--- src/rtl/xbar_pkg.sv ---
// Shared crossbar definitions: port count plus output-arbiter types and defaults.
package xbar_pkg;

    localparam int ports        = 4;
    localparam int ARB_SEL_W    = $clog2(ports);
    localparam int ARB_MAX_HOLD = 80;

    typedef enum logic {
        IDLE = 1'b0,
        HOLD = 1'b1
    } arb_state_t;

endpackage

--- src/rtl/rr_priority_sel.sv ---
// Combinational round-robin selector: first set req bit searching upward from ptr+1,
// wrapping modulo NUM_REQ. Shared by the output arbiters and the input-side scheduler.
module rr_priority_sel
    import xbar_pkg::*;
#(
    parameter int NUM_REQ = ports,
    parameter int SEL_W   = $clog2(NUM_REQ)
) (
    input  logic [NUM_REQ-1:0] req,
    input  logic [SEL_W-1:0]   ptr,
    output logic [SEL_W-1:0]   winner,
    output logic               found
);

    logic [SEL_W:0]   sum;
    logic [SEL_W-1:0] idx;

    // Walk from the farthest candidate back to ptr+1 so the nearest one wins.
    always_comb begin
        winner = '0;
        found  = 1'b0;
        sum    = '0;
        idx    = '0;
        for (int i = NUM_REQ; i >= 1; i--) begin
            sum = {1'b0, ptr} + (SEL_W+1)'(i);
            if (sum >= (SEL_W+1)'(NUM_REQ))
                sum = sum - (SEL_W+1)'(NUM_REQ);
            idx = sum[SEL_W-1:0];
            if (req[idx]) begin
                winner = idx;
                found  = 1'b1;
            end
        end
    end

endmodule

--- src/rtl/xbar_out_arbiter.sv ---
// Per-output-port round-robin arbiter; grants only on slot_tick and holds for a packet.
// Optional forced release after MAX_HOLD cycles when XBAR_ARB_TIMEOUT_EN is defined.
module xbar_out_arbiter
    import xbar_pkg::*;
#(
    parameter int NUM_REQ  = ports,
    parameter int SEL_W    = $clog2(NUM_REQ),
    parameter int MAX_HOLD = ARB_MAX_HOLD
) (
    input  logic               clk,
    input  logic               rst,
    input  logic               slot_tick,
    input  logic [NUM_REQ-1:0] req,
    input  logic [NUM_REQ-1:0] valid,
    input  logic [NUM_REQ-1:0] eop,
    output logic [NUM_REQ-1:0] gnt,
    output logic               gnt_valid,
    output logic [SEL_W-1:0]   mux_sel,
    output logic               timeout_err
);

    if (MAX_HOLD < 2) begin : g_bad_hold
        $error("xbar_out_arbiter: MAX_HOLD must be at least 2");
    end

    arb_state_t         state_q, state_n;
    logic [NUM_REQ-1:0] gnt_n;
    logic [SEL_W-1:0]   sel_n;
    logic [SEL_W-1:0]   ptr_q, ptr_n;
    logic [SEL_W-1:0]   win;
    logic               found;
    logic               rel;
    logic               tmo_hit;

    rr_priority_sel #(
        .NUM_REQ (NUM_REQ),
        .SEL_W   (SEL_W)
    ) u_sel (
        .req    (req),
        .ptr    (ptr_q),
        .winner (win),
        .found  (found)
    );

    // mux_sel holds the current winner for the whole packet.
    assign rel       = (valid[mux_sel] & eop[mux_sel]) | ~req[mux_sel];
    assign gnt_valid = |gnt;

    always_comb begin
        state_n = state_q;
        gnt_n   = gnt;
        sel_n   = mux_sel;
        ptr_n   = ptr_q;
        case (state_q)
            IDLE: begin
                if (slot_tick && found) begin
                    state_n    = HOLD;
                    gnt_n      = '0;
                    gnt_n[win] = 1'b1;
                    sel_n      = win;
                end
            end
            HOLD: begin
                // Release beats a coincident slot_tick: no grant until the next tick.
                if (rel || tmo_hit) begin
                    state_n = IDLE;
                    gnt_n   = '0;
                    ptr_n   = mux_sel;
                end
            end
            default: state_n = IDLE;
        endcase
    end

    always_ff @(posedge clk or negedge rst) begin
        if (!rst) begin
            state_q <= IDLE;
            gnt     <= '0;
            mux_sel <= '0;
            ptr_q   <= SEL_W'(NUM_REQ-1);
        end else begin
            state_q <= state_n;
            gnt     <= gnt_n;
            mux_sel <= sel_n;
            ptr_q   <= ptr_n;
        end
    end

`ifdef XBAR_ARB_TIMEOUT_EN
    localparam int CNT_W = $clog2(MAX_HOLD);

    logic [CNT_W-1:0] hold_cnt;
    logic             tmo_err_q;

    assign tmo_hit     = (state_q == HOLD) && (hold_cnt == CNT_W'(MAX_HOLD-1));
    assign timeout_err = tmo_err_q;

    // Counter sits at zero in IDLE, so every HOLD entry starts from zero.
    always_ff @(posedge clk or negedge rst) begin
        if (!rst) begin
            hold_cnt  <= '0;
            tmo_err_q <= 1'b0;
        end else begin
            hold_cnt  <= (state_q == HOLD) ? hold_cnt + 1'b1 : '0;
            tmo_err_q <= tmo_hit & ~rel;
        end
    end
`else
    assign tmo_hit     = 1'b0;
    assign timeout_err = 1'b0;
`endif

endmodule

--- config.mk ---
export PLATFORM = ihp-sg13g2
export DESIGN_NAME = xbar_out_arbiter
export DESIGN_NICKNAME = d
export VERILOG_FILES = /design/src/rtl/xbar_pkg.sv /design/src/rtl/rr_priority_sel.sv /design/src/rtl/xbar_out_arbiter.sv
export SDC_FILE = /design/constraint.sdc
export NUM_CORES = 1
export LEC_CHECK = 0
export ABC_AREA = 1
export ABC_CLOCK_PERIOD_IN_PS = 1200
export BUFFER_PORTS_ARGS = -buffer_cell sg13g2_buf_4
export CAP_MARGIN = 25
export CORE_AREA = 24 24 87 90
export DETAILED_ROUTE_END_ITERATION = 10
export DIE_AREA = 0 0 111 114
export PLACE_DENSITY = 0.64
export SLEW_MARGIN = 20
export SYNTH_ARGS = -nofsm -noshare
export SYNTH_HDL_FRONTEND = slang
export SYNTH_SLANG_ARGS = --single-unit
--- constraint.sdc ---
create_clock -name clk -period 1.2 [get_ports clk]
set_input_delay 0.24 -clock clk [delete_from_list [all_inputs] [get_ports clk]]
set_output_delay 0.24 -clock clk [all_outputs]
set_load 0.05 [all_outputs]
==> results of run 1 <==
## stage by stage
| step | util | hold slack, ps | instance area (µm²) | power, mW |
|---|---|---|---|---|
| after global placement | 0.439 | 307 | 1670 | 1.87 |
| after detailed placement | 0.439 | 301 | 1670 | 1.89 |
| after floorplan | - | 332 | 1370 | 1.57 |
| after global routing | 0.452 | 240 | 1720 | 2.20 |
| final | 0.452 | 260 | 1720 | 2.03 |
| after CTS | 0.448 | 255 | 1700 | 2.00 |
## final cells by class
type	instances	area (µm²)	area share
Multi-Input combinational cell	94	818	0.476
Inverter	11	67.1	0.0391
Sequential cell	9	443	0.258
Clock inverter	1	5.44	0.00317
Clock buffer	3	27.2	0.0158
Tie cell	1	7.26	0.00422
Timing Repair Buffer	25	350	0.204
## registers in the layout, indices dropped and copies added, names as in the netlist
signal,count
state_q,1
gnt,4
ptr_q,2
mux_sel,2
## metal layers
layer   vias up  wire length (µm)  global-route usage
Metal2      326              1890              0.0972
Metal5        -                 0                   0
Metal3       14              1020              0.0446
Metal1      423                 -                   -
Metal4        0                56            0.000771
## cells in the final DEF (no fill, tap or decap)
| cell | instances |
|---|---|
| nand2_1 | 41 |
| buf_4 | 21 |
| inv_1 | 10 |
| nor2_1 | 10 |
| nor2_2 | 10 |
| dfrbpq_1 | 8 |
| nand3_1 | 7 |
| nand2_2 | 7 |
| a21oi_1 | 6 |
| o21ai_1 | 4 |
| buf_2 | 3 |
| buf_1 | 3 |
| nand2b_1 | 2 |
| a21oi_2 | 2 |
| nor3_1 | 2 |
| or4_1 | 1 |
| inv_2 | 1 |
| inv_4 | 1 |
| xnor2_1 | 1 |
| xor2_1 | 1 |
| tielo | 1 |
| buf_8 | 1 |
| dfrbpq_2 | 1 |
## cells by family (layout without fill, tap and decap cells)
family	count (synthesis)	in the layout	share of synthesized area
AND/OR/NAND/NOR	80	80	0.478
buffers and inverters	13	40	0.0873
AO/OA/AOI/OAI	12	12	0.0873
flip-flops	9	9	0.321
XOR/XNOR	2	2	0.0212
other	1	1	0.00529
## how the worst max path moves through the flow
stage                     from      to  cells after the start
global route          ptr_q[0]  gnt[0]                     11
floorplan           mux_sel[0]  gnt[2]                      9
CTS                   ptr_q[0]  gnt[2]                     11
detailed placement    ptr_q[0]  gnt[2]                     11
finish                ptr_q[0]  gnt[2]                     12
global placement      ptr_q[0]  gnt[3]                     12
## report_power, final
part	internal [mW]	switching [mW]
logic	0.451	0.766
clock network	0.0521	0.0620
registers	0.602	0.101
total	1.10	0.929
## what timing repair did
action,4_1_cts,5_1_grt
setup endpoints to repair,0,5
endpoints found under the hold margin,0,0
setup buffers,0,0
gates resized for setup,0,5
==> qor.txt, run 1 <==
status - finished clean
synth top area cells - dfrbpq_1, nand2_1, nor2_1
distinct cell type count after synthesis - 20
worst path required time - 1240 ps
#FFs+latches synth - 9
ANT nets after route - 0
TritonCTS clock tree - done
max-cap violations - 0
Clock Skews - 0.548 ps
TNS Setup - 0 ps
Via density - 5.30
die area - 12700 µm²
TAP cells - 0
vias in the first global route - 770
max-fanout violation count - 0
area leader, netlist - dfrbpq_1
Congestion Overflow GR - 0
Core Box Area - 3800 µm²
Final setup viols - 0
area grow syn2layout - 25.3%
DR DRC count - 0
clk root buf - buf_2
Post-Syn Instances - 117
Largest delay share family, worst path - simple AND/OR/NAND/NOR gates
via count - 763
worst path bufs/invs - 2
clk sinks - 9
Port Buf Inserts - 21
Die Width - 111 µm
Num CTS Buffers - 3
mapped cell area - 1370 µm²
endpoints failing hold - 0
net count after synthesis - 132
diode count - 0
Synth top cells by count - nand2_1, nor2_1, dfrbpq_1, inv_1
Top FF cell, synth - dfrbpq_1
Total Routing Usage GR - 0.0338
CP peak stage delay - 220 ps
router iterations before antenna repair - 4
worst slack, placed - 48.4 ps
post-route minimum period - 1090 ps
reg2reg start - ptr_q[0]
syn_area_per_cell - 11.7 µm²
worst-case clock buffer depth - 2
RD Place Congestion - 0.453
FF-to-FF setup slack - 110 ps
cts hold-fix bufs - 0
sequential area share after synthesis - 0.321
first-pass GRT wire length - 4690 µm
Post-Route WL - 2970 µm
max frequency - 916 MHz
Max FO, Critical Path - 7
Clk Latency, worst-skew pair - 150 ps
Worst Max-Slew Pin Slew - 193 ps
RSZ-0062 raised after global routing - yes
Nets - 160
H-Tree Depth - 1
initial antenna violation count - 0
WP data arrival - 1130 ps
power per standard cell area - 1180 nW/µm²
critical-path cell list - buf_8 -> inv_4 -> nand2_1 -> nand2_2 -> nand2_1 -> nand2_1 -> nand2_1 -> nand2_1 -> nand2_2 -> nor2_2 -> nand3_1 -> nand2_1
fin crit share - 0.909
startpoint types - register
largest net degree at the start of global routing - 8
fillers - 265
worst r2r dst - gnt[2]
Peak VDD IR - 0.00491 V
non-filler cells, final - 144
setup ws final - 109 ps
share of post-route cells with drive strength above 1 - 0.326
Die Y - 114 µm
cell mode on critical path - nand2_1
count leader, synth - nand2_1
Hold Path Class - primary input to asynchronous set/reset pin
Placed Instances - 140
Iter 0 DRT Violations - 37
Slew Limit Fails - 0
Lkg Pwr - 136 nW
Reg clk slew, reported paths - 50 ps
starting density of the core - 0.361
drt wl/cell - 20.6 µm
DP HPWL - 2500 µm
FP Rows - 16
CP max-delay cell - dfrbpq_2
worst reg2reg path depth - 12
Max-slew headroom - 0.923
I/O pin count - 23
CP Capture Type - register
Setup Crit Path Kind - register to register
Synth top area share - 0.321
yosys warns - 1
(Power assumes the default switching activity.)
==> run 2: changes to the inputs <==
- ABC_CLOCK_PERIOD_IN_PS: 1200 -> 1100
- CORE_AREA: 24 24 87 90 -> 18 18 81 84
- DIE_AREA: 0 0 111 114 -> 0 0 99 102
- clock period: 1.2 -> 1.1 ns (I/O delays scaled with it)
==> run 2 against run 1 <==
Die area fell by 20%. Global-route usage rose by 0.69 points. Via count rose by 2.4%. Total power rose by 14%. Hold slack got worse by 24 ps. Cell area rose by 5.0%. Clock skew rose by 1.4 ps. Worst setup slack got worse by 62 ps. Cell count rose by 3.5%. Largest cell class unchanged.
==> qor.txt, run 2 (synthesis results as in run 1) <==
startpoint types - register
Via density - 5.24
largest net degree at the start of global routing - 9
Congestion Overflow GR - 0
Clk Latency, worst-skew pair - 160 ps
Most flops, register - gnt
fin crit share - 0.958
ANT nets after route - 0
Metal2 wire length - 1820 µm
Worst Max-Slew Pin Slew - 201 ps
power per standard cell area - 1290 nW/µm²
commonest non-fill, non-tap cell in the layout - nand2_1
wire length on Metal3 - 949 µm
CP Capture Type - register
WP data arrival - 1090 ps
TritonCTS clock tree - done
Port Buf Inserts - 21
Nets - 165
Die Y - 102 µm
starting density of the core - 0.342
DR WL Metal4 - 34 µm
I/O pin count - 23
most frequent cells in the layout - nand2_1, buf_4, nor2_2
worst path required time - 1140 ps
cts hold-fix bufs - 0
RD Place Congestion - 0.454
TAP cells - 0
first-pass GRT wire length - 4610 µm
clk root buf - buf_2
max reg flops - 4
Post-Route Utilization - 0.450
Reg clk slew, reported paths - 60 ps
Hold Path Class - primary input to asynchronous set/reset pin
fillers - 260
share of post-route cells with drive strength above 1 - 0.389
max-cap violations - 0
Total Routing Usage GR - 0.0407
final instance area - 1800 µm²
Iter 0 DRT Violations - 37
RSZ-0062 raised after global routing - yes
Clock Skews - 1.96 ps
Max-slew headroom - 0.920
post-route minimum period - 1050 ps
FP Rows - 17
Max FO, Critical Path - 4
DR DRC count - 0
router iterations before antenna repair - 4
Final setup viols - 0
Final Power - 2.33 mW
diode count - 0
area grow syn2layout - 31.5%
placed inst area - 1690 µm²
vias in the first global route - 784
clk sinks - 9
H-Tree Depth - 1
endpoints failing hold - 0
Placed Instances - 143
Num CTS Buffers - 3
Core Box Area - 4010 µm²
initial antenna violation count - 0
non-filler cells, final - 149
max frequency - 949 MHz
status - finished clean
Peak VDD IR - 0.0121 V
max-fanout violation count - 0
drt wl/cell - 18.8 µm
DP HPWL - 2340 µm
biggest regs - gnt (4), mux_sel (2), ptr_q (2)
Post-Route WL - 2800 µm
Die Width - 99 µm
die area - 10100 µm²
sequential cell area - 443 µm²
Slew Limit Fails - 0
Lkg Pwr - 147 nW
via count - 781
Setup Crit Path Kind - register to register
multi-input logic area - 867 µm²
worst-case clock buffer depth - 2
-- run 2: final timing paths --
check                      startpoint          to  slack, ps  depth (start not counted)
max                          ptr_q[0]  mux_sel[0]         50                          9
min                               rst      gnt[1]        240                          1
max reg2reg                  ptr_q[0]  mux_sel[0]         50                          9
min reg2reg                    gnt[3]      gnt[3]        320                          2
max in group asynchronous         rst      gnt[0]        600                          2
min in group clk               gnt[3]      gnt[3]        320                          2
-- run 2: report_power, final --
group          internal (mW)  switching [mW]  total (mW)
Combinational          0.562           0.878        1.44
Clock                 0.0569          0.0709       0.128
Sequential             0.656           0.104       0.760
-- run 2: worst max-delay path, cell delays in order (launching register included) --
cell      delay [ps]
dfrbpq_2         230
buf_1             90
xor2_1           130
nor2_2            80
nor2_2            60
nand2_2           70
a21oi_2           70
nor2_2            60
buf_1             80
a21oi_1           60
-- run 2: final cells by class --
type	count	share of cell area
Clock buffer	3	0.0151
Sequential cell	9	0.245
Clock inverter	1	0.00302
Inverter	11	0.0372
Timing Repair Buffer	30	0.214
Multi-Input combinational cell	94	0.481
Tie cell	1	0.00402
-- run 2: layer usage --
metal / global-route usage / vias up / share of wire
Metal5: 0 / - / 0
Metal4: 0 / 0 / 0.012
Metal3: 0.0535 / 10 / 0.34
Metal2: 0.116 / 335 / 0.65
Metal1: - / 436 / -
-- run 2: what timing repair did --
item	4_1_cts	5_1_grt
endpoints found under the setup margin	2	5
gates resized for setup	1	15
setup buffers	0	2
hold endpoints to repair	0	0
pin swaps	0	4
-- run 2: stage by stage --
step	setup slack (ps)	setup TNS (ps)	hold slack [ps]
after floorplan	70.8	0	317
after global placement	14.9	0	300
after detailed placement	-0.225	-0.225	300
after CTS	21.9	0	234
after global routing	-55.6	-191	219
final	46.4	0	236
==> run 3: changes to the inputs <==
- ABC_CLOCK_PERIOD_IN_PS: 1100 -> 1000
- clock period: 1.1 -> 1 ns (I/O delays scaled with it)
==> run 3 against run 2 <==
The run now ends with negative setup slack unresolved. Total power up 23%. Die area unchanged. Count of clock-buffer cells in the layout is the same. First-iteration DRC count rose by 46%. Cell count up 7.4%. Via count is 9.6% higher. Non-clock buffer count is 11 higher. Sequential power rose by 11%. Largest cell class unchanged. Highest routed layer is now Metal5.
==> qor.txt, run 3 (synthesis results as in run 1) <==
share of post-route cells with drive strength above 1 - 0.469
worst slack, placed - -82.3 ps
biggest regs - gnt (4), mux_sel (2), ptr_q (2)
cts hold-fix bufs - 0
Clk Latency, worst-skew pair - 150 ps
Hold Path Class - primary input to asynchronous set/reset pin
Die Width - 99 µm
Num CTS Buffers - 3
Iter 0 DRT Violations - 54
Setup Crit Path Kind - register to register
drt wl/cell - 19.8 µm
largest net degree at the start of global routing - 8
Lkg Pwr - 141 nW
H-Tree Depth - 1
Die Y - 102 µm
Congestion Overflow GR - 0
RSZ-0062 raised after global routing - yes
Peak VDD IR - 0.00792 V
die area - 10100 µm²
area grow syn2layout - 43.9%
power per standard cell area - 1450 nW/µm²
Reg clk slew, reported paths - 50 ps
commonest non-fill, non-tap cell in the layout - nand2_1
clk sinks - 9
starting density of the core - 0.342
DR DRC count - 0
via count - 856
Post-Route Utilization - 0.492
vias in the first global route - 818
DP HPWL - 2370 µm
Max-slew headroom - 0.928
RD Place Congestion - 0.450
status - finished with violations
max-fanout violation count - 0
non-filler cells, final - 160
fin crit share - 1.12
max-cap violations - 0
Max FO, Critical Path - 7
WP data arrival - 1160 ps
Worst Max-Slew Pin Slew - 180 ps
Most flops, register - gnt
TNS Setup - -512 ps
TritonCTS clock tree - done
TAP cells - 0
fillers - 245
Post-Route WL - 3170 µm
max frequency - 893 MHz
Via density - 5.35
worst-case clock buffer depth - 2
failing checks - negative setup slack
FP Rows - 17
Total Routing Usage GR - 0.0437
Slew Limit Fails - 0
ANT nets after route - 0
FF-to-FF setup slack - -120 ps
I/O pin count - 23
Nets - 176
worst path required time - 1040 ps
router iterations before antenna repair - 4
Port Buf Inserts - 21
initial antenna violation count - 0
max reg flops - 4
first-pass GRT wire length - 4960 µm
most frequent cells in the layout - nand2_1, nand2_2, buf_4
startpoint types - register
Final setup viols - 7
post-route minimum period - 1120 ps
clk root buf - buf_2
Clock Skews - 2.44 ps
diode count - 0
Placed Instances - 149
Core Box Area - 4010 µm²
setup ws final - -120 ps
endpoints failing hold - 0
CP Capture Type - register
## run 3: cell type report
class	count	area, µm²	share of cell area
multi-input cells	94	913	0.462
repair buffers	41	501	0.254
flip-flops and latches	9	446	0.226
inverters	11	74.4	0.0377
clock buffers	3	27.2	0.0138
tie cells	1	7.26	0.00368
clock inverters	1	5.44	0.00276
## run 3: metrics by stage
step / hold WS, ps / area (µm²) / power (mW)
global route: 217 / 1970 / 3.05
CTS: 228 / 1870 / 2.65
global placement: 306 / 1740 / 2.32
finish: 230 / 1970 / 2.86
floorplan: 297 / 1370 / 1.88
detailed placement: 306 / 1740 / 2.33
## run 3: worst max-delay path, cell delays in order (launching register included)
cell and delay [ps]:
dfrbpq_2 210, buf_8 90, inv_8 30, nand2_1 40, nand2_2 60, nor2_2 100
a21oi_2 100, a21oi_2 140, buf_1 110, nand2_1 70, nand2_1 40
## run 3: final timing paths
path | startpoint | to | cells after the start
min in group clk | gnt[1] | gnt[1] | 2
hold / removal | rst | gnt[2] | 1
max in group asynchronous | rst | gnt[0] | 2
setup reg to reg | ptr_q[0] | gnt[0] | 10
hold reg to reg | gnt[1] | gnt[1] | 2
setup / recovery | ptr_q[0] | gnt[0] | 10
## run 3: where the power goes
group / internal (mW) / switching [mW] / total, mW
registers: 0.729 / 0.117 / 0.846
clock network: 0.0625 / 0.0748 / 0.137
logic: 0.765 / 1.11 / 1.87
total: 1.56 / 1.30 / 2.86
## run 3: metal layers
layer / track usage / vias to the layer above / wire (µm)
Metal1: - / 456 / -
Metal3: 0.0557 / 28 / 1020
Metal5: 0 / - / 20
Metal4: 0 / 8 / 79
Metal2: 0.126 / 364 / 2040
## run 3: timing repair
item | CTS | global route
setup endpoints to repair | 6 | 9
setup buffers | 0 | 8
pin swaps | 7 | 8
cloned | 0 | 0
resized for setup | 21 | 13
